This run uses the ASAP7 PDK with modified .lib files. The gates' delay, capacitance and power values were changed, so the results differ from those of the original ASAP7. The other PDK files (.lef, .gds, wire RC) are unchanged.

File: src/rtl/midi_spi_pkg.sv
// rtl/midi_spi_pkg.sv - frame constants and FSM states for the SPI voice-command transmitter
package midi_spi_pkg;
  localparam logic [7:0] NOTEON        = 8'h90;
  localparam logic [7:0] NOTEOFF       = 8'h80;
  localparam logic [2:0] NOTEON_BYTES  = 3'd4;
  localparam logic [2:0] NOTEOFF_BYTES = 3'd2;

  typedef enum logic [1:0] {IDLE, SHIFT, GAP, FINISH} state_t;

  // Index of the final byte in a frame; the byte counter never goes past it.
  function automatic logic [1:0] last_index(input logic note_on);
    logic [2:0] n;
    n = note_on ? NOTEON_BYTES : NOTEOFF_BYTES;
    return 2'(n - 3'd1);
  endfunction
endpackage

File: src/rtl/spi_byte_shifter.sv
// rtl/spi_byte_shifter.sv - mode-0 MSB-first byte serializer, sclk and mosi straight from flops
module spi_byte_shifter #(
  parameter int CLK_DIV = 4
) (
  input  logic       clk,
  input  logic       reset,
  input  logic       start,
  input  logic [7:0] data,
  output logic       sclk,
  output logic       mosi,
  output logic       byte_done
);
  localparam int DW = $clog2(CLK_DIV) + 1;
  localparam logic [DW-1:0] RELOAD = DW'(CLK_DIV - 1);

  logic [DW-1:0] div_cnt;
  logic [2:0]    bit_cnt;
  logic [6:0]    shreg;
  logic          active;

  // High during the final cycle of the last high half-period, so the caller can chain with no gap.
  assign byte_done = active && sclk && (div_cnt == '0) && (bit_cnt == 3'd0);

  always_ff @(posedge clk or posedge reset) begin
    if (reset) begin
      sclk    <= 1'b0;
      mosi    <= 1'b0;
      active  <= 1'b0;
      div_cnt <= '0;
      bit_cnt <= 3'd0;
      shreg   <= 7'd0;
    end else if (start) begin
      active  <= 1'b1;
      sclk    <= 1'b0;
      mosi    <= data[7];
      shreg   <= data[6:0];
      bit_cnt <= 3'd7;
      div_cnt <= RELOAD;
    end else if (active) begin
      if (div_cnt == '0) begin
        div_cnt <= RELOAD;
        sclk    <= ~sclk;
        if (sclk) begin
          if (bit_cnt == 3'd0) begin
            active <= 1'b0;
          end else begin
            bit_cnt <= bit_cnt - 3'd1;
            mosi    <= shreg[6];
            shreg   <= {shreg[5:0], 1'b0};
          end
        end
      end else begin
        div_cnt <= div_cnt - 1'b1;
      end
    end
  end
endmodule

File: src/rtl/spi_voice_cmd_tx.sv
// rtl/spi_voice_cmd_tx.sv - SPI master framing note-on/note-off voice commands with inter-byte gaps
module spi_voice_cmd_tx
  import midi_spi_pkg::*;
#(
  parameter int CLK_DIV    = 4,
  parameter int GAP_CYCLES = 8
) (
  input  logic       i_clk,
  input  logic       i_reset,
  input  logic       i_cmd_valid,
  output logic       o_cmd_ready,
  input  logic       i_cmd_note_on,
  input  logic [7:0] i_cmd_voice_index,
  input  logic [6:0] i_cmd_midi_note,
  input  logic [6:0] i_cmd_velocity,
  output logic       o_SPI_sclk,
  output logic       o_SPI_mosi,
  output logic       o_SPI_cs_n,
  output logic       o_busy,
  output logic       o_done
);
  localparam int GW = (GAP_CYCLES > 1) ? $clog2(GAP_CYCLES) : 1;

  state_t        state;
  logic [7:0]    frame [4];
  logic [1:0]    byte_cnt;
  logic          note_on_q;
  logic [GW-1:0] gap_cnt;
  logic          byte_end, accept, advance, last_byte, start;
  logic [7:0]    start_data;

  assign accept     = (state == IDLE) && i_cmd_valid;
  assign last_byte  = (byte_cnt == last_index(note_on_q));
  assign advance    = ((state == SHIFT) && byte_end && (GAP_CYCLES == 0)) ||
                      ((state == GAP) && (gap_cnt == '0));
  assign start      = accept || (advance && !last_byte);
  // The header byte comes straight from the command so it reaches mosi one cycle after acceptance.
  assign start_data = accept ? (i_cmd_note_on ? NOTEON : NOTEOFF) : frame[byte_cnt + 2'd1];
  assign o_busy     = ~o_cmd_ready;

  spi_byte_shifter #(.CLK_DIV(CLK_DIV)) u_shifter (
    .clk       (i_clk),
    .reset     (i_reset),
    .start     (start),
    .data      (start_data),
    .sclk      (o_SPI_sclk),
    .mosi      (o_SPI_mosi),
    .byte_done (byte_end)
  );

  always_ff @(posedge i_clk or posedge i_reset) begin
    if (i_reset) begin
      state       <= IDLE;
      o_cmd_ready <= 1'b1;
      o_SPI_cs_n  <= 1'b1;
      o_done      <= 1'b0;
      byte_cnt    <= 2'd0;
      gap_cnt     <= '0;
      note_on_q   <= 1'b0;
      for (int i = 0; i < 4; i++) frame[i] <= 8'd0;
    end else begin
      o_done <= 1'b0;
      case (state)
        IDLE: begin
          if (i_cmd_valid) begin
            frame[0]    <= i_cmd_note_on ? NOTEON : NOTEOFF;
            frame[1]    <= i_cmd_voice_index;
            frame[2]    <= {1'b0, i_cmd_midi_note};
            frame[3]    <= {1'b0, i_cmd_velocity};
            note_on_q   <= i_cmd_note_on;
            byte_cnt    <= 2'd0;
            o_cmd_ready <= 1'b0;
            o_SPI_cs_n  <= 1'b0;
            state       <= SHIFT;
          end
        end
        SHIFT: begin
          if (byte_end) begin
            if (GAP_CYCLES != 0) begin
              gap_cnt <= GW'(GAP_CYCLES - 1);
              state   <= GAP;
            end else if (last_byte) begin
              o_done     <= 1'b1;
              o_SPI_cs_n <= 1'b1;
              state      <= FINISH;
            end else begin
              byte_cnt <= byte_cnt + 2'd1;
            end
          end
        end
        GAP: begin
          if (gap_cnt == '0) begin
            if (last_byte) begin
              o_done     <= 1'b1;
              o_SPI_cs_n <= 1'b1;
              state      <= FINISH;
            end else begin
              byte_cnt <= byte_cnt + 2'd1;
              state    <= SHIFT;
            end
          end else begin
            gap_cnt <= gap_cnt - 1'b1;
          end
        end
        FINISH: begin
          o_cmd_ready <= 1'b1;
          state       <= IDLE;
        end
        default: state <= IDLE;
      endcase
    end
  end
endmodule
File: config.mk
export PLATFORM = asap7
export DESIGN_NAME = spi_voice_cmd_tx
export DESIGN_NICKNAME = d
export VERILOG_FILES = /design/src/rtl/midi_spi_pkg.sv /design/src/rtl/spi_byte_shifter.sv /design/src/rtl/spi_voice_cmd_tx.sv
export SDC_FILE = /design/constraint.sdc
export NUM_CORES = 1
export LEC_CHECK = 0
export BUFFER_PORTS_ARGS = -buffer_cell BUFx3_ASAP7_75t_R
export CORE_ASPECT_RATIO = 1.4
export CORE_MARGIN = 2
export CORE_UTILIZATION = 34
export CORNER = WC
export DETAILED_ROUTE_END_ITERATION = 16
export GPL_TIMING_DRIVEN = 0
export PLACE_DENSITY = 0.62
export SYNTH_ARGS = -nofsm -noshare
export SYNTH_HDL_FRONTEND = slang
export SYNTH_SLANG_ARGS = --single-unit
export WC_NLDM_LIB_FILES = /design/modified/asap7sc7p5t_AO_RVT_SS_nldm_211120.lib /design/modified/asap7sc7p5t_INVBUF_RVT_SS_nldm_220122.lib /design/modified/asap7sc7p5t_OA_RVT_SS_nldm_211120.lib /design/modified/asap7sc7p5t_SIMPLE_RVT_SS_nldm_211120.lib /design/modified/asap7sc7p5t_SEQ_RVT_SS_nldm_220123.lib
File: constraint.sdc
# times in ps, capacitances in fF
create_clock -name i_clk -period 830 [get_ports i_clk]
set_clock_uncertainty 5 [all_clocks]
set_input_delay 124.5 -clock i_clk [delete_from_list [all_inputs] [get_ports i_clk]]
set_output_delay 124.5 -clock i_clk [all_outputs]
set_load 3 [all_outputs]
File: asap7_excerpts/config.mk
# Excerpt of asap7/config.mk
# A value set with ?= is a default, which the design's own settings replace.
export DONT_USE_CELLS          = *x1p*_ASAP7* *xp*_ASAP7*
export DONT_USE_CELLS          += SDF* ICG*
export PLACE_DENSITY ?= 0.60
export MIN_ROUTING_LAYER       ?= M2
export MIN_CLK_ROUTING_LAYER   ?= M4
export MAX_ROUTING_LAYER       ?= M7
File: asap7_excerpts/tech.lef
# Excerpt of asap7/lef/asap7_tech_1x_201209.lef
LAYER M1
  TYPE ROUTING ;
  DIRECTION VERTICAL ;
  PITCH 0.036 ;
  WIDTH 0.018 ;
END M1
LAYER M2
  TYPE ROUTING ;
  DIRECTION HORIZONTAL ;
  WIDTH 0.018 ;
  PITCH 0.045 0.036 ;
END M2
LAYER M3
  TYPE ROUTING ;
  DIRECTION VERTICAL ;
  PITCH 0.036 ;
  WIDTH 0.018 ;
END M3
LAYER M4
  TYPE ROUTING ;
  DIRECTION HORIZONTAL ;
  PITCH 0.048 ;
  WIDTH 0.024 ;
END M4
LAYER M5
  TYPE ROUTING ;
  DIRECTION VERTICAL ;
  PITCH 0.048 ;
  WIDTH 0.024 ;
END M5
LAYER M6
  TYPE ROUTING ;
  DIRECTION HORIZONTAL ;
  PITCH 0.064 ;
  WIDTH 0.032 ;
END M6
LAYER M7
  TYPE ROUTING ;
  DIRECTION VERTICAL ;
  PITCH 0.064 ;
  WIDTH 0.032 ;
  TYPE ROUTING ;
  DIRECTION VERTICAL ;
END M7
# Excerpt of asap7/lef/asap7sc7p5t_28_R_1x_220121a.lef
SITE asap7sc7p5t
  CLASS CORE ;
  SIZE 0.054 BY 0.270 ;
END asap7sc7p5t
File: asap7_excerpts/setRC.tcl
# Excerpt of asap7/setRC.tcl
# kohm/um and fF/um, for estimates until the routed wires are extracted.
set_layer_rc -layer M2 -resistance 4.62311E-02 -capacitance 1.84542E-01
set_layer_rc -layer M3 -resistance 3.63251E-02 -capacitance 1.53955E-01
set_layer_rc -layer M4 -resistance 2.03083E-02 -capacitance 1.89434E-01
set_layer_rc -layer M5 -resistance 1.93005E-02 -capacitance 1.71593E-01
set_layer_rc -layer M6 -resistance 1.18619E-02 -capacitance 1.76146E-01
set_layer_rc -layer M7 -resistance 1.25311E-02 -capacitance 1.47030E-01
set_wire_rc -signal -resistance 3.23151E-02 -capacitance 1.73323E-01
set_wire_rc -clock -resistance 5.13971E-02 -capacitance 1.44549E-01
File: asap7_excerpts/modified/cells.lib
/* modified .lib (not the original values) */
/* An excerpt, not the whole library; the values are the modified ones that the flow read. It holds,
   for a selection of cell families, the type with the most total area after synthesis of the first
   run. Some cells of the worst setup path after layout of the first run are included. Some of that
   path's arcs have their delay table, with only the index points near the path's slews and loads.
   Of an arc's conditions, only those that set its delay on the path are kept. The other tables are
   samples, cut to their first index points. All files have the units and conditions of the first.
   Other cells, attributes and tables are omitted. */
/* /design/modified/asap7sc7p5t_AO_RVT_SS_nldm_211120.lib (modified) */
library (asap7sc7p5t_AO_RVT_SS_nldm_211120) {
  delay_model : table_lookup;
  capacitive_load_unit (1,ff);
  leakage_power_unit : "1pW";
  time_unit : "1ps";
  voltage_unit : "1V";
  input_threshold_pct_fall : 50;
  input_threshold_pct_rise : 50;
  nom_voltage : 0.63;
  output_threshold_pct_fall : 50;
  output_threshold_pct_rise : 50;
  slew_lower_threshold_pct_fall : 10;
  slew_lower_threshold_pct_rise : 10;
  slew_upper_threshold_pct_fall : 90;
  slew_upper_threshold_pct_rise : 90;
  lu_table_template (delay_template_7x7_x1) {
    variable_1 : input_net_transition;
    variable_2 : total_output_net_capacitance;
  }
  cell (AO32x1_ASAP7_75t_R) {
    area : 0.11664;
    leakage_power () {
      value : 1282.13;
    }
    pin (Y) {
      direction : output;
      function : "(A1 * A2 * A3) + (B1 * B2)";
      max_capacitance : 46.08;
      timing () {
        related_pin : "A1";
        timing_sense : positive_unate;
        timing_type : combinational;
        cell_rise (delay_template_7x7_x1) {
          index_1 ("5, 10, 20");
          index_2 ("0.72, 1.44");
          values ( \
            "48.9607, 57.8591", \
            "51.0203, 59.9417", \
            "55.6514, 64.5546" \
          );
        }
      }
    }
    pin (A1) {
      direction : input;
      capacitance : 0.597732;
    }
    pin (A2) {
      direction : input;
      capacitance : 0.490053;
    }
    pin (A3) {
      direction : input;
      capacitance : 0.551877;
    }
    pin (B1) {
      direction : input;
      capacitance : 0.531702;
    }
    pin (B2) {
      direction : input;
      capacitance : 0.47756;
    }
  }
}
/* /design/modified/asap7sc7p5t_INVBUF_RVT_SS_nldm_220122.lib (modified) */
library (asap7sc7p5t_INVBUF_RVT_SS_nldm_211120) {
  lu_table_template (delay_template_7x7_x1) {
    variable_1 : input_net_transition;
    variable_2 : total_output_net_capacitance;
  }
  cell (BUFx2_ASAP7_75t_R) {
    area : 0.0729;
    leakage_power () {
      value : 924.091;
    }
    pin (Y) {
      direction : output;
      function : "A";
      max_capacitance : 92.16;
      timing () {
        related_pin : "A";
        timing_sense : positive_unate;
        timing_type : combinational;
        cell_rise (delay_template_7x7_x1) {
          index_1 ("5, 10, 20");
          index_2 ("1.44, 2.88, 5.76");
          values ( \
            "25.1393, 30.5959, 40.5464", \
            "27.0933, 32.5744, 42.4224", \
            "30.7939, 36.2255, 46.1851" \
          );
        }
      }
    }
    pin (A) {
      direction : input;
      capacitance : 0.552085;
    }
  }
  cell (INVx1_ASAP7_75t_R) {
    area : 0.04374;
    leakage_power () {
      value : 381.865;
    }
    pin (Y) {
      direction : output;
      function : "!A";
      max_capacitance : 46.08;
    }
    pin (A) {
      direction : input;
      capacitance : 0.694519;
    }
  }
  cell (INVx2_ASAP7_75t_R) {
    area : 0.05832;
    pin (Y) {
      direction : output;
      function : "!A";
      max_capacitance : 92.16;
      timing () {
        related_pin : "A";
        timing_sense : negative_unate;
        timing_type : combinational;
        cell_rise (delay_template_7x7_x1) {
          index_1 ("20, 40, 80, 160");
          index_2 ("1.44, 2.88, 5.76");
          values ( \
            "18.4704, 24.8175, 36.6959", \
            "24.4529, 33.3349, 46.2906", \
            "32.3037, 44.609, 62.8521", \
            "42.2847, 59.0323, 84.4219" \
          );
        }
      }
    }
    pin (A) {
      direction : input;
      capacitance : 1.33123;
    }
  }
}
/* /design/modified/asap7sc7p5t_OA_RVT_SS_nldm_211120.lib (modified) */
library (asap7sc7p5t_OA_RVT_SS_nldm_211120) {
  lu_table_template (delay_template_7x7_x1) {
    variable_1 : input_net_transition;
    variable_2 : total_output_net_capacitance;
  }
  power_lut_template (power_template_7x7_x1) {
    variable_1 : input_transition_time;
    variable_2 : total_output_net_capacitance;
  }
  cell (OA211x2_ASAP7_75t_R) {
    area : 0.11664;
    pin (Y) {
      direction : output;
      function : "(A1 * B * C) + (A2 * B * C)";
      max_capacitance : 92.16;
      timing () {
        related_pin : "B";
        timing_sense : positive_unate;
        timing_type : combinational;
        when : "(A1 * A2 * C)";
        cell_fall (delay_template_7x7_x1) {
          index_1 ("20, 40, 80, 160");
          index_2 ("1.44, 2.88");
          values ( \
            "100.174, 111.002", \
            "112.397, 123.217", \
            "138.847, 149.381", \
            "183.648, 195.238" \
          );
        }
      }
    }
    pin (A1) {
      direction : input;
      capacitance : 0.466094;
    }
    pin (A2) {
      direction : input;
      capacitance : 0.495845;
    }
    pin (B) {
      direction : input;
      capacitance : 0.37589;
    }
    pin (C) {
      direction : input;
      capacitance : 0.386411;
    }
  }
  cell (OA21x2_ASAP7_75t_R) {
    area : 0.10206;
    leakage_power () {
      value : 1672.11;
    }
    pin (Y) {
      direction : output;
      function : "(A1 * B) + (A2 * B)";
      max_capacitance : 92.16;
      internal_power () {
        related_pin : "B";
        when : "(!A1 * A2)";
        rise_power (power_template_7x7_x1) {
          index_1 ("5, 10");
          index_2 ("1.44, 2.88, 5.76");
          values ( \
            "0.155549, 0.162382, 0.168749", \
            "0.153373, 0.159965, 0.166441" \
          );
        }
      }
    }
    pin (A1) {
      direction : input;
      capacitance : 0.528395;
    }
    pin (A2) {
      direction : input;
      capacitance : 0.559212;
    }
    pin (B) {
      direction : input;
      capacitance : 0.547556;
    }
  }
}
/* /design/modified/asap7sc7p5t_SIMPLE_RVT_SS_nldm_211120.lib (modified) */
library (asap7sc7p5t_SIMPLE_RVT_SS_nldm_211120) {
  lu_table_template (delay_template_7x7_x1) {
    variable_1 : input_net_transition;
    variable_2 : total_output_net_capacitance;
  }
  power_lut_template (power_template_7x7_x1) {
    variable_1 : input_transition_time;
    variable_2 : total_output_net_capacitance;
  }
  cell (AND2x2_ASAP7_75t_R) {
    area : 0.08748;
    leakage_power () {
      value : 925.969;
    }
    pin (Y) {
      direction : output;
      function : "(A * B)";
      max_capacitance : 92.16;
    }
    pin (A) {
      direction : input;
      capacitance : 0.57727;
    }
    pin (B) {
      direction : input;
      capacitance : 0.632601;
    }
  }
  cell (AND5x2_ASAP7_75t_R) {
    area : 0.2916;
    pin (Y) {
      direction : output;
      function : "(A * B * C * D * E)";
      max_capacitance : 368.64;
      timing () {
        related_pin : "E";
        timing_sense : positive_unate;
        timing_type : combinational;
        cell_rise (delay_template_7x7_x1) {
          index_1 ("80, 160, 320");
          index_2 ("5.76, 11.52");
          values ( \
            "152.97, 189.327", \
            "168.461, 205.299", \
            "188.477, 226.331" \
          );
        }
      }
    }
    pin (A) {
      direction : input;
      capacitance : 1.20075;
    }
    pin (B) {
      direction : input;
      capacitance : 1.14178;
    }
    pin (C) {
      direction : input;
      capacitance : 1.17689;
    }
    pin (D) {
      direction : input;
      capacitance : 1.13776;
    }
    pin (E) {
      direction : input;
      capacitance : 1.11981;
    }
  }
  cell (NAND2x1_ASAP7_75t_R) {
    area : 0.08748;
    leakage_power () {
      value : 407.96;
    }
    pin (Y) {
      direction : output;
      function : "(!A) + (!B)";
      max_capacitance : 46.08;
      internal_power () {
        related_pin : "B";
        rise_power (power_template_7x7_x1) {
          index_1 ("5, 10");
          index_2 ("0.72, 1.44");
          values ( \
            "0.176511, 0.182032", \
            "0.169261, 0.176174" \
          );
        }
      }
    }
    pin (A) {
      direction : input;
      capacitance : 1.22087;
    }
    pin (B) {
      direction : input;
      capacitance : 1.22027;
    }
  }
  cell (NAND3x2_ASAP7_75t_R) {
    area : 0.2916;
    pin (Y) {
      direction : output;
      function : "(!A) + (!B) + (!C)";
      max_capacitance : 92.16;
      timing () {
        related_pin : "C";
        timing_sense : negative_unate;
        timing_type : combinational;
        cell_rise (delay_template_7x7_x1) {
          index_1 ("80, 160");
          index_2 ("1.44, 2.88");
          values ( \
            "77.159, 87.9631", \
            "106.184, 120.861" \
          );
        }
      }
    }
    pin (A) {
      direction : input;
      capacitance : 3.25676;
    }
    pin (B) {
      direction : input;
      capacitance : 3.18024;
    }
    pin (C) {
      direction : input;
      capacitance : 2.91228;
    }
  }
  cell (NOR2x1_ASAP7_75t_R) {
    area : 0.08748;
    leakage_power () {
      value : 1000.87;
    }
    pin (Y) {
      direction : output;
      function : "(!A * !B)";
      max_capacitance : 46.08;
      timing () {
        related_pin : "A";
        timing_sense : negative_unate;
        timing_type : combinational;
        cell_rise (delay_template_7x7_x1) {
          index_1 ("5, 10, 20");
          index_2 ("0.72, 1.44, 2.88");
          values ( \
            "23.1482, 30.8674, 46.1372", \
            "25.8575, 33.6339, 48.9665", \
            "30.5477, 38.3822, 53.8081" \
          );
        }
      }
    }
    pin (A) {
      direction : input;
      capacitance : 1.06243;
    }
    pin (B) {
      direction : input;
      capacitance : 1.07989;
    }
  }
  cell (OR3x1_ASAP7_75t_R) {
    area : 0.08748;
    leakage_power () {
      value : 504.731;
    }
    pin (Y) {
      direction : output;
      function : "(A) + (B) + (C)";
      max_capacitance : 46.08;
      timing () {
        related_pin : "A";
        timing_sense : positive_unate;
        timing_type : combinational;
        cell_rise (delay_template_7x7_x1) {
          index_1 ("5, 10");
          index_2 ("0.72, 1.44, 2.88");
          values ( \
            "19.2508, 24.1277, 33.4729", \
            "20.996, 25.8969, 35.2861" \
          );
        }
      }
    }
    pin (A) {
      direction : input;
      capacitance : 0.549179;
    }
    pin (B) {
      direction : input;
      capacitance : 0.510903;
    }
    pin (C) {
      direction : input;
      capacitance : 0.511424;
    }
  }
  cell (TIEHIx1_ASAP7_75t_R) {
    area : 0.04374;
    leakage_power () {
      value : 0.462693;
    }
    pin (H) {
      direction : output;
      function : "1";
    }
  }
  cell (XOR2x2_ASAP7_75t_R) {
    area : 0.16038;
    leakage_power () {
      value : 1481.19;
    }
    pin (Y) {
      direction : output;
      function : "(A * !B) + (!A * B)";
      max_capacitance : 92.16;
      timing () {
        related_pin : "A";
        timing_sense : positive_unate;
        timing_type : combinational;
        when : "!B";
        cell_rise (delay_template_7x7_x1) {
          index_1 ("5, 10, 20");
          index_2 ("1.44, 2.88");
          values ( \
            "54.7503, 64.87", \
            "57.1644, 67.2625", \
            "61.3232, 71.4209" \
          );
        }
      }
    }
    pin (A) {
      direction : input;
      capacitance : 0.813365;
    }
    pin (B) {
      direction : input;
      capacitance : 0.86511;
    }
  }
}
/* /design/modified/asap7sc7p5t_SEQ_RVT_SS_nldm_220123.lib (modified) */
library (asap7sc7p5t_SEQ_RVT_SS_nldm_220123) {
  lu_table_template (delay_template_7x7) {
    variable_1 : input_net_transition;
    variable_2 : total_output_net_capacitance;
  }
  power_lut_template (passive_power_template_7x1) {
    variable_1 : input_transition_time;
  }
  cell (DFFASRHQNx1_ASAP7_75t_R) {
    area : 0.37908;
    leakage_power () {
      value : 1801.98;
    }
    pin (QN) {
      direction : output;
      function : "IQN";
      max_capacitance : 46.08;
      timing () {
        related_pin : "CLK";
        timing_sense : non_unate;
        timing_type : rising_edge;
        cell_fall (delay_template_7x7) {
          index_1 ("20, 40, 80");
          index_2 ("1.44, 2.88, 5.76, 11.52");
          values ( \
            "128.56, 147.735, 175.47, 219.591", \
            "137.881, 157.068, 184.785, 228.953", \
            "152.801, 171.99, 199.735, 243.91" \
          );
        }
      }
    }
    pin (CLK) {
      direction : input;
      capacitance : 0.403603;
      internal_power () {
        when : "(!D * !RESETN * !SETN * !QN)";
        rise_power (passive_power_template_7x1) {
          index_1 ("5, 10, 20");
          values ( \
            "0.157078, 0.155915, 0.154072" \
          );
        }
      }
    }
    pin (D) {
      direction : input;
      capacitance : 0.490864;
    }
    pin (RESETN) {
      direction : input;
      capacitance : 0.654743;
    }
    pin (SETN) {
      direction : input;
      capacitance : 0.954561;
    }
    ff (IQN,IQNN) {
      clear : "!SETN";
      clocked_on : "CLK";
      next_state : "!D";
      preset : "!RESETN";
    }
  }
}
(results with the modified .lib)
# The excerpt's cells in the synthesized netlist of the first run
synth_cell_usage:
  columns: ["cell", "count", "area_um2"]
  rows:
  - ["DFFASRHQNx1", 50, 18.954]
  - ["NAND2x1", 43, 3.762]
  - ["OA21x2", 27, 2.756]
  - ["OR3x1", 16, 1.400]
  - ["AND2x2", 14, 1.225]
  - ["AO32x1", 10, 1.166]
  - ["INVx1", 19, 0.831]
  - ["BUFx2", 11, 0.802]
  - ["NOR2x1", 4, 0.350]
  - ["XOR2x2", 2, 0.321]
  - ["AND5x2", 1, 0.292]
  - ["NAND3x2", 1, 0.292]
  - ["OA211x2", 2, 0.233]
  - ["INVx2", 2, 0.117]
  - ["TIEHIx1", 1, 0.044]
  - ["other types (13)", 44, 4.768]
  - ["all cells", 247, 37.310]

# Worst setup path after layout of the first run, arc by arc
# Extracted parasitics: loads include the wires, and delays are computed at the effective capacitance, not at the whole load.
layout_launch:
  path_kind: "register to register"
  launch_clk_at_ps: 86.4
layout_path_arcs:
  columns: ["cell", "pins", "edges", "input_wire_delay_ps", "input_transition_ps", "load_fF", "cell_delay_ps", "out_arrival_ps"]
  rows:
  - ["DFFASRHQNx1", "CLK->QN", "rise->fall", 0.0, 39.7, 5.26, 179.5, 266.0]
  - ["NAND3x2", "C->Y", "fall->rise", 0.6, 115.3, 2.44, 98.6, 365.2]
  - ["AND5x2", "E->Y", "rise->rise", 0.3, 100.1, 10.14, 183.2, 548.8]
  - ["NAND2x1", "B->Y", "rise->fall", 1.7, 158.1, 0.41, 40.8, 591.4]
  - ["OA211x2", "B->Y", "fall->fall", 0.0, 56.8, 1.58, 124.5, 715.9]
  - ["INVx2", "A->Y", "fall->rise", 0.2, 43.6, 0.65, 20.1, 736.2]
layout_path_end:
  arrival_ps: 736.3
  required_ps: 881.2
  setup_slack_ps: 145.0

(results with the modified .lib)
==> out/results.md, run 1 <==
| Metric | Reported |
|:---|:---|
| Status | complete, no violations |
| Clock insertion delay at the later pin of the skew report | 87 ps |
| Reg2Reg Setup Slack | 145 ps |
| Register-to-Register Path Depth | 5 |
| Reported max-cap violation count | 0 |
| Top area cells in the synthesized netlist | DFFASRHQNx1 51%, NAND2x1 10%, OA21x2 7.4% |
| RSZ-0062 raised after global routing | false |
| Aggregate negative setup slack | 0 ps |
| Area of the die | 210.7 µm² |
| Synthesis warning total | 1 |
| Largest net degree at the start of global routing | 23 |
| Yosys top cell by area | DFFASRHQNx1 |
| Via total after detailed routing | 2,450 |
| Switching share of total power | 40.67% |
| Buffer count from post-CTS setup fixing | 0 |
| Final period demand of the worst path | 685.0 ps |
| Instance area at placement | 45.31 µm² |
| CP max FO | 8 |
| Avg Synthesized Cell Area | 0.1511 µm² |
| Final design instance area without fill | 46.17 µm² |
| Filler cell count | 568 |
| CTS tree | built |
| Min-delay worst type | in2async |
| Post-route DRC | 0 |
| Proportion of register bits with asynchronous set or reset after synthesis | 100.0% |
| Gate power share | 48.6% |
| Number of buffers created by CTS | 5 |
| Horizontal die dimension | 12.85 µm |
| Max-slew violation count | 0 |
| ANT cells | 0 |
| Endpoint kind of the worst setup timing path | flip-flop |
| Number of sinks driven by the clock tree | 50 |
| Crit path to | u_shifter.bit_cnt[0]$_DFFE_PP0P_ |
| Psw | 0.00008743 W |
| Share of total power in the clock network | 12.3% |
| Peak ir drop on the vdd network | 1.131 mV |
| Number of levels the H-tree was split into | 2 |
| Fraction of the core area covered by cells at the end of the flow | 43.44% |
| Leakage power figure | 221.8 nW |
| Sequential power share | 39.1% |
| Critical path startpoint | u_shifter.bit_cnt[1]$_DFFE_PP0P_ |
| Pin slew with the least headroom to its limit | 177.5 ps |
| End of the worst register-to-register path | u_shifter.bit_cnt[0]$_DFFE_PP0P_ |
| Internal power component | 0.0001273 W |
| Worst Path Required | 881 ps |
| Number of port buffers | 31 |
| Post-cts gate resize count | 0 |
| Wire length per cell after detailed routing | 1.649 µm |
| Number of storage elements in the synthesis netlist | 50 |
| Deepest clock path buffer count | 2 |
| HPWL after detailed placement | 551.8 µm |
| First-pass GRT wire length | 1.163 mm |
| Vias in the first global route | 2,392 |
| Normalized max-slew margin | 44.53% |
| Initial core utilization | 35.10% |
| Standard cell core area | 106.3 µm² |
| Data arrival, critical path | 736 ps |
| Cell area after technology mapping | 37.31 µm² |
| Detail Route Antenna Nets | 0 |
| Sequential fraction of the synthesis area | 50.80% |
| Post-CTS clock slew at the launch and capture registers of the worst setup and hold paths | 42 ps |
| Count of hold buffers inserted by post-cts repair | 0 |
| Std cell rows | 45 |
| Power Density | 4656 nW/µm² |
| Number of cells produced by synthesis | 247 |
| CP startpoint kind | flip-flop |
| Grt total ovfl | 0 |
| Number of iterations in the first detailed-routing pass | 4 |
| Library cell used as clock root buffer | BUFx4 |
| Share of the synthesized area in the top cell type | 50.80% |
| Synthesis-to-layout area growth | 23.76% |
| Post-Route WL | 704 µm |
| Vias per std cell | 5.738 |
| Final Net Count | 362 |
| F_max | 1460 MHz |
| Number of hold violations in the final report | 0 |
| Share of cells above drive strength 1 | 33.53% |
| Chip height | 16.39 µm |
| Predominant post-synthesis flop cell | DFFASRHQNx1 |
| Hold_ws | 22.26 ps |
| Number of violations reported at the end of detailed-routing iteration 0 | 63 |
| Number of endpoints failing setup at the final stage | 0 |
| Post-route fraction of the period consumed by the critical path | 82.54% |
| Last weighted congestion value of the routability-driven placer | 0.5293 |
| Number of top-level design ports | 32 |
| Class of the most critical setup path | reg2reg |
| Origin of the critical flop-to-flop path | u_shifter.bit_cnt[1]$_DFFE_PP0P_ |
| Total routing resource utilization after global routing | 4.275% |
| Total power of the final layout | 0.0002150 W |
| Number of unique standard cell types used by synthesis | 28 |
-- cells in the final DEF, fill, tap and decap left out, drive strengths merged, types with 2 or more instances in the layout --
| cell | n |
|---|---|
| AOI21 | 4 |
| AND2 | 14 |
| DFFASRHQN | 50 |
| INV | 22 |
| OR2 | 6 |
| AO221 | 2 |
| OA21 | 27 |
| NOR2 | 4 |
| XOR2 | 2 |
| OR3 | 16 |
| BUF | 52 |
| OA211 | 2 |
| AO21 | 11 |
| AO32 | 10 |
| TIEHI | 50 |
| OAI21 | 7 |
| NAND2 | 43 |
| AND3 | 9 |
-- stage by stage --
| step | instances | setup slack [ps] |
|---|---|---|
| after global placement | 417 | 152.0 |
| after global routing | 427 | 125.8 |
| after detailed placement | 419 | 145.6 |
| final | 427 | 145.0 |
| after CTS | 427 | 148.1 |
| after floorplan | 296 | 181.1 |
-- how the worst min path moves through the flow --
stage,from,endpoint,cells past startpoint
final,i_reset,gap_cnt[0]$_DFFE_PP0P_,2
after global routing,i_reset,gap_cnt[0]$_DFFE_PP0P_,2
after CTS,i_reset,gap_cnt[0]$_DFFE_PP0P_,2
after detailed placement,frame[31]$_DFFE_PP0P_,frame[31]$_DFFE_PP0P_,1
after global placement,frame[31]$_DFFE_PP0P_,frame[31]$_DFFE_PP0P_,1
after floorplan,frame[31]$_DFFE_PP0P_,frame[31]$_DFFE_PP0P_,1
-- layout make-up --
| cell class | count | area, µm² | share of cell area [%] |
|---|---|---|---|
| repair buffers | 33 | 3.208 | 6.947 |
| tie cells | 50 | 2.187 | 4.736 |
| clock buffers | 7 | 0.8019 | 1.737 |
| plain buffers | 12 | 0.9185 | 1.989 |
| clock inverters | 1 | 0.05832 | 0.1263 |
| flip-flops and latches | 50 | 18.95 | 41.05 |
| inverters | 21 | 0.9769 | 2.116 |
| well taps | 90 | 2.624 | 5.684 |
| multi-input cells | 163 | 16.45 | 35.62 |
-- power groups by stage --
stage | clock [W] | sequential, W | combinational, W
2_1_floorplan | 0 | 0.0000838 | 0.0000914
3_3_place_gp | 0 | 0.0000855 | 0.000103
3_5_place_dp | 0 | 0.0000854 | 0.000105
4_1_cts | 0.0000268 | 0.0000843 | 0.000105
5_1_grt | 0.0000285 | 0.0000858 | 0.000110
6_report | 0.0000265 | 0.0000841 | 0.000104
-- critical path, cell delays in order (launching register included) --
cell,delay (ps)
DFFASRHQNx1,180
NAND3x2,99
AND5x2,183
NAND2x1,41
OA211x2,125
INVx2,20
-- sequential cells by signal, summed over array words and instances (netlist names) --
signal and count:
byte_cnt 2, u_shifter.sclk 1, o_cmd_ready 1, u_shifter.mosi 1, o_done 1, u_shifter.div_cnt 3, state 2, gap_cnt 3
u_shifter.shreg 7, u_shifter.active 1, frame 24, o_SPI_cs_n 1, u_shifter.bit_cnt 3
-- layer usage --
metal	vias up	track usage (%)	wire, µm
M6	0	0	0
M3	94	9.374	386
M1	959	-	-
M4	24	1.245	38
M7	-	0	0
M2	1373	8.340	249
M5	0	1.692	29
-- cells by family after synthesis --
| kind of cell | after synthesis | share of synthesized area (%) |
|---|---|---|
| other | 1 | 0.1172 |
| buffers and inverters | 33 | 5.002 |
| AND/OR/NAND/NOR | 96 | 24.38 |
| flip-flops | 50 | 50.80 |
| XOR/XNOR | 3 | 1.290 |
| AO/OA/AOI/OAI | 64 | 18.41 |
-- Yosys cell counts (2+ instances only) --
master       count
INVx2            2
OR3x1           16
INVx1           19
XOR2x2           2
AND3x1           6
AND2x2          14
AO221x1          2
AO32x1          10
BUFx2           11
NOR2x1           4
OR2x2            6
OA21x2          27
AO21x1          11
OA211x2          2
NAND2x1         43
OAI21x1          7
AOI21x1          4
DFFASRHQNx1     50
AND3x4           2
Note: power is estimated with default switching activity, not from simulation.
==> run 2, diff against run 1 <==
Settings changed: ABC_AREA from default to 1, PLACE_DENSITY 0.62 to 0.64.
Clock period 830 ps to 560 ps, I/O delays scaled along.
(results with the modified .lib)
==> run 2 against run 1 <==
  * Synthesized cell count grew 20%
  * Count of clock-buffer cells in the layout is the same
  * Combinational power rose by 110%
  * Critical endpoint is now gap_cnt[0]$_DFFE_PP0P_
  * Worst setup slack worse by 140 ps
  * Highest routed layer unchanged
==> out/results.md, run 2 <==
| Metric | Reported |
|:---|:---|
| Post-Route WL | 761 µm |
| Flip-flop and latch area | 18.95 µm² |
| Number of levels the H-tree was split into | 2 |
| Number of violations reported at the end of detailed-routing iteration 0 | 61 |
| Post-CTS clock slew at the launch and capture registers of the worst setup and hold paths | 43 ps |
| Clock insertion delay at the later pin of the skew report | 87 ps |
| Power Density | 7269 nW/µm² |
| Number of storage elements in the synthesis netlist | 50 |
| Number of sinks driven by the clock tree | 50 |
| Std cell rows | 46 |
| Reported max-cap violation count | 0 |
| First-pass GRT wire length | 1.250 mm |
| Endpoint kind of the worst setup timing path | flip-flop |
| Leakage power figure | 270.9 nW |
| Largest net degree at the start of global routing | 25 |
| F_max | 1811 MHz |
| Final Net Count | 440 |
| Number of instances in the placed design | 470 |
| Multi-input combinational cell area | 16.88 µm² |
| Number of port buffers | 31 |
| Detail Route Antenna Nets | 0 |
| Predominant post-synthesis flop cell | DFFASRHQNx1 |
| Worst Path Required | 609 ps |
| Hold_ws | 6.028 ps |
| Number of unique standard cell types used by synthesis | 26 |
| Top-count cell post-synth | INVx1 |
| Share of the synthesized area in the top cell type | 48.06% |
| Yosys top cell by area | DFFASRHQNx1 |
| Synthesis-to-layout area growth | 29.65% |
| Commonest cells after routing, fill and taps aside | 50 x DFFASRHQNx1, 50 x TIEHIx1, 49 x INVx1 |
| Top area cells in the synthesized netlist | DFFASRHQNx1 48%, OR3x1 8.4%, AO21x1 7.5% |
| Aggregate negative setup slack | 0 ps |
| Library cell used as clock root buffer | BUFx4 |
| Grt total ovfl | 0 |
| Leading registers by flop count | frame (24), u_shifter.shreg (7) |
| Area of the die | 219.4 µm² |
| Vias per std cell | 5.471 |
| Normalized max-slew margin | 53.70% |
| Number of cells produced by synthesis | 296 |
| Share of cells above drive strength 1 | 29.40% |
| Avg Synthesized Cell Area | 0.1332 µm² |
| CTS tree | built |
| Post-route DRC | 0 |
| CP max FO | 7 |
| Worst Slack Setup Final | 7.759 ps |
| Total routing resource utilization after global routing | 4.342% |
| Most used standard cells in the synthesized netlist | 52 x INVx1, 50 x DFFASRHQNx1, 38 x OR3x1 |
| Total power of the final layout | 0.0003717 W |
| Final Non-Filler Cells | 507 |
| Peak ir drop on the vdd network | 1.819 mV |
| Number of endpoints failing setup at the final stage | 0 |
| Class of the most critical setup path | reg2reg |
| Chip height | 16.74 µm |
| Proportion of register bits with asynchronous set or reset after synthesis | 100.0% |
| Worst slack after detailed placement | -63.46 ps |
| Vias in the first global route | 2,629 |
| Min-delay worst type | in2async |
| Number of top-level design ports | 32 |
| Via total after detailed routing | 2,774 |
| Status | complete, no violations |
| Number of hold violations in the final report | 0 |
| HPWL after detailed placement | 570.2 µm |
| Wire length per cell after detailed routing | 1.501 µm |
| Data arrival, critical path | 601 ps |
| Filler cell count | 613 |
| Max-slew violation count | 0 |
| RSZ-0062 raised after global routing | true |
| Cell area after technology mapping | 39.44 µm² |
| Pin slew with the least headroom to its limit | 148.2 ps |
| Standard cell core area | 112.0 µm² |
| Max FFs per register | 24 |
| Number of buffers created by CTS | 5 |
| Top reg by flops | frame |
| Synthesis warning total | 1 |
| Post-route fraction of the period consumed by the critical path | 98.61% |
| Final period demand of the worst path | 552.2 ps |
| Deepest clock path buffer count | 2 |
| Horizontal die dimension | 13.10 µm |
| Initial core utilization | 35.21% |
| Sequential fraction of the synthesis area | 48.06% |
| Number of iterations in the first detailed-routing pass | 2 |
| Last weighted congestion value of the routability-driven placer | 0.5212 |
| CP startpoint kind | flip-flop |
| ANT cells | 0 |
## run 2: path summary, 6_finish.rpt
path	from	endpoint	slack [ps]	cells after the start
max	u_shifter.active$_DFF_PP0_	gap_cnt[0]$_DFFE_PP0P_	8	6
min	i_reset	gap_cnt[0]$_DFFE_PP0P_	6	3
max reg2reg	u_shifter.active$_DFF_PP0_	gap_cnt[0]$_DFFE_PP0P_	8	6
min reg2reg	u_shifter.shreg[0]$_DFFE_PP0P_	u_shifter.shreg[0]$_DFFE_PP0P_	122	1
max in group asynchronous	i_reset	o_SPI_cs_n$_DFFE_PP1P_	446	4
min in group i_clk	i_cmd_velocity[6]	frame[6]$_DFFE_PP0P_	20	2
## run 2: timing repair
item                                    in CTS  in global routing
setup buffers                               13                 13
hold buffers                                 1                  0
gates cloned                                 0                  2
endpoints found under the setup margin      33                 11
pin swaps                                    6                  7
hold endpoints to repair                     3                  0
gates resized for setup                      3                 13
## run 2: area by class of cell
cell class	instances	share of cell area, %
Tie cell	50	4.277
Sequential cell	50	37.07
Timing Repair Buffer	62	10.72
Tap cell	92	5.247
Buffer	13	2.509
Clock inverter	1	0.1426
Clock buffer	7	1.625
Multi-Input combinational cell	173	33.02
Inverter	59	5.389
## run 2: power breakdown
group	total (W)	switching [W]	internal [W]	leakage, nW
sequential	0.000118	0.0000235	0.0000940	52.9
clock	0.0000405	0.0000258	0.0000147	7.62
combinational	0.000214	0.000128	0.0000857	210
total	0.000372	0.000177	0.000194	271
## run 2: cell families (layout without fill, tap and decap cells)
kind of cell | Yosys count | in the layout | synth area share (%)
AOI/OAI and AO/OA | 74 | 74 | 19.70
other | 1 | 50 | 0.1109
xor gates and xnor gates | 1 | 1 | 0.4067
DFF | 50 | 50 | 48.06
buffers and inverters | 72 | 142 | 9.575
and+or+nand+nor | 98 | 98 | 22.14
## run 2: worst max-delay path, cell delays in order, from the launching register on
cell and delay, ps:
DFFASRHQNx1 169, OR4x1 70, BUFx3 41, OR3x1 62, OAI21x1 60, AND2x2 79, OR2x2 30
## run 2: per-stage QoR
| step | util, % | cell area (µm²) |
|---|---|---|
| after floorplan | - | 41.58 |
| after CTS | 44.22 | 49.53 |
| after global placement | 41.94 | 46.98 |
| after detailed placement | 42.44 | 47.53 |
| final | 45.65 | 51.13 |
| after global routing | 45.65 | 51.13 |
## run 2: layer usage
metal	track usage, %	share of wire [%]	wire [µm]	vias up
M3	9.268	53	406	111
M7	0	0	0	-
M4	1.585	7.0	53	21
M2	8.638	36	272	1515
M6	0	0	0	0
M5	1.525	3.7	28	0
M1	-	-	-	1127
==> run 3, diff against run 2 <==
Settings changed: SETUP_SLACK_MARGIN from default to 20.0.
(results with the modified .lib)
==> run 3 against run 2 <==
  * Total power increased by 2.7%
  * Worst setup slack better by 8.9 ps
  * Clock power increased by 6.9%
  * Flip-flop and latch count unchanged
  * Cell count up 1.8%
  * Routed wire length up 1.1%
  * Die area unchanged
  * Sequential power barely moved
==> out/results.md, run 3 (synthesis gave the netlist of run 2 again) <==
| Metric | Reported |
|:---|:---|
| Area of the die | 219.4 µm² |
| Number of levels the H-tree was split into | 2 |
| Leading registers by flop count | frame (24), u_shifter.shreg (7) |
| Min-delay worst type | in2async |
| Post-route DRC | 0 |
| Deepest clock path buffer count | 2 |
| Cell at the slowest stage of the critical path | DFFASRHQNx1 |
| Critical path startpoint | state[1]$_DFFE_PP0P_ |
| Switching share of total power | 46.87% |
| Detail Route Antenna Nets | 0 |
| Vias in the first global route | 2,717 |
| Library cell used as clock root buffer | BUFx4 |
| Hold_ws | 6.332 ps |
| Number of buffers created by CTS | 5 |
| Peak ir drop on the vdd network | 2.162 mV |
| WP buf/inv | 3 |
| End of the worst register-to-register path | u_shifter.shreg[0]$_DFFE_PP0P_ |
| Psw | 0.0001789 W |
| RSZ-0062 raised after global routing | true |
| Internal power component | 0.0002025 W |
| Last weighted congestion value of the routability-driven placer | 0.5231 |
| Via total after detailed routing | 2,846 |
| Standard cell core area | 112.0 µm² |
| CP startpoint kind | flip-flop |
| Ordered list of cells on the worst path | INVx3, NAND2x2, OR2x2, OR2x2, BUFx3, INVx1, OR3x1, OAI21x1 |
| Number of cells on the critical path | 8 |
| Chip height | 16.74 µm |
| Grt total ovfl | 0 |
| Class of the most critical setup path | reg2reg |
| Gate power share | 58.1% |
| Max FFs per register | 24 |
| Clock insertion delay at the later pin of the skew report | 87 ps |
| Endpoint kind of the worst setup timing path | flip-flop |
| Share of cells above drive strength 1 | 30.19% |
| Aggregate negative setup slack | 0 ps |
| Data arrival, critical path | 579 ps |
| F_max | 1840 MHz |
| Number of port buffers | 31 |
| Crit path to | u_shifter.shreg[0]$_DFFE_PP0P_ |
| CTS tree | built |
| Post-Route WL | 769 µm |
| Reported max-cap violation count | 0 |
| Number of violations reported at the end of detailed-routing iteration 0 | 61 |
| Largest net degree at the start of global routing | 26 |
| Horizontal die dimension | 13.10 µm |
| Filler cell count | 597 |
| Synthesis-to-layout area growth | 32.01% |
| Number of iterations in the first detailed-routing pass | 4 |
| Wire length per cell after detailed routing | 1.490 µm |
| CP max FO | 7 |
| First-pass GRT wire length | 1.287 mm |
| Reg2Reg Setup Slack | 17 ps |
| Std cell rows | 46 |
| Worst Path Required | 595 ps |
| Delay-heaviest family, CP | simple AND/OR/NAND/NOR gates |
| Commonest cells after routing, fill and taps aside | 50 x INVx1, 50 x DFFASRHQNx1, 50 x TIEHIx1 |
| ANT cells | 0 |
| Power Density | 7331 nW/µm² |
| Number of top-level design ports | 32 |
| Sequential power share | 30.5% |
| Number of endpoints failing setup at the final stage | 0 |
| Delay of the slowest cell on the worst path | 146 ps |
| HPWL after detailed placement | 573 µm |
| Post-CTS clock slew at the launch and capture registers of the worst setup and hold paths | 40 ps |
| Initial core utilization | 35.21% |
| Final Net Count | 450 |
| Top reg by flops | frame |
| Pin slew with the least headroom to its limit | 148.4 ps |
| Total routing resource utilization after global routing | 4.496% |
| Register-to-Register Path Depth | 8 |
| Post-route fraction of the period consumed by the critical path | 97.03% |
| Origin of the critical flop-to-flop path | state[1]$_DFFE_PP0P_ |
| Number of sinks driven by the clock tree | 50 |
| Share of total power in the clock network | 11.4% |
| Max-slew violation count | 0 |
| Leakage power figure | 281.5 nW |
| Vias per std cell | 5.516 |
| Cell with the most instances on the worst path | OR2x2 |
| Number of hold violations in the final report | 0 |
| Normalized max-slew margin | 53.63% |
| Final period demand of the worst path | 543.4 ps |
| Status | complete, no violations |
-- run 3: worst register-to-register path: cells and delay by family (launching register included) --
kind / cells / stage delay, ps
compound gates: 1 / 44
buf+inv: 3 / 109
flops: 1 / 146
simple gates: 4 / 194
-- run 3: worst min path at each step --
| stage | end | slack, ps | cells past startpoint |
|---|---|---|---|
| floorplan | frame[0]$_DFFE_PP0P_ | 99 | 1 |
| finish | gap_cnt[0]$_DFFE_PP0P_ | 6 | 3 |
| global placement | frame[31]$_DFFE_PP0P_ | 119 | 1 |
| CTS | gap_cnt[0]$_DFFE_PP0P_ | 4 | 3 |
| detailed placement | gap_cnt[0]$_DFFE_PP0P_ | 81 | 2 |
| global route | gap_cnt[0]$_DFFE_PP0P_ | 4 | 3 |
-- run 3: routing by layer --
metal | track usage, % | wire (µm) | part of all wire (%) | vias to the layer above
M1 | - | - | - | 1146
M7 | 0 | 0 | 0 | -
M3 | 9.686 | 414 | 54 | 108
M4 | 1.732 | 55 | 7.2 | 19
M5 | 1.380 | 22 | 2.9 | 0
M6 | 0 | 0 | 0 | 0
M2 | 8.938 | 276 | 36 | 1573
-- run 3: area by class of cell --
| cell class | instances | area [µm²] | share of cell area, % |
|---|---|---|---|
| flip-flops and latches | 50 | 18.95 | 36.40 |
| clock buffers | 6 | 0.9477 | 1.820 |
| repair buffers | 72 | 6.342 | 12.18 |
| multi-input cells | 173 | 16.87 | 32.40 |
| inverters | 59 | 2.785 | 5.349 |
| clock inverters | 1 | 0.05832 | 0.1120 |
| plain buffers | 13 | 1.239 | 2.380 |
| tie cells | 50 | 2.187 | 4.201 |
| well taps | 92 | 2.683 | 5.153 |
-- run 3: repair_timing --
item                                   CTS  global route
pin swaps                               10            10
cloned                                   1             0
hold buffers                             1             0
setup buffers                           29             8
endpoints found under the hold margin    1             0
resized for setup                        7            12
setup endpoints to repair               43            15
-- run 3: power by group through the flow --
stage               combinational, W  clock [W]  sequential [W]
CTS                         0.000212  0.0000448        0.000117
global placement            0.000188          0        0.000122
finish                      0.000222  0.0000433        0.000117
detailed placement          0.000191          0        0.000123
global route                0.000236  0.0000466        0.000119
floorplan                   0.000164          0        0.000120
-- run 3: stage by stage --
| stage | power (W) | instance area (µm²) | worst slack, ps | util (%) | std cells |
|---|---|---|---|---|---|
| after global routing | 0.0004012 | 52.07 | -0.05107 | 46.49 | 516 |
| after detailed placement | 0.0003138 | 47.53 | -63.64 | 42.44 | 470 |
| after floorplan | 0.0002847 | 41.58 | -23.09 | - | 345 |
| after CTS | 0.0003740 | 51.00 | 13.88 | 45.54 | 508 |
| final | 0.0003817 | 52.07 | 16.65 | 46.49 | 516 |
| after global placement | 0.0003109 | 46.98 | -78.79 | 41.94 | 468 |
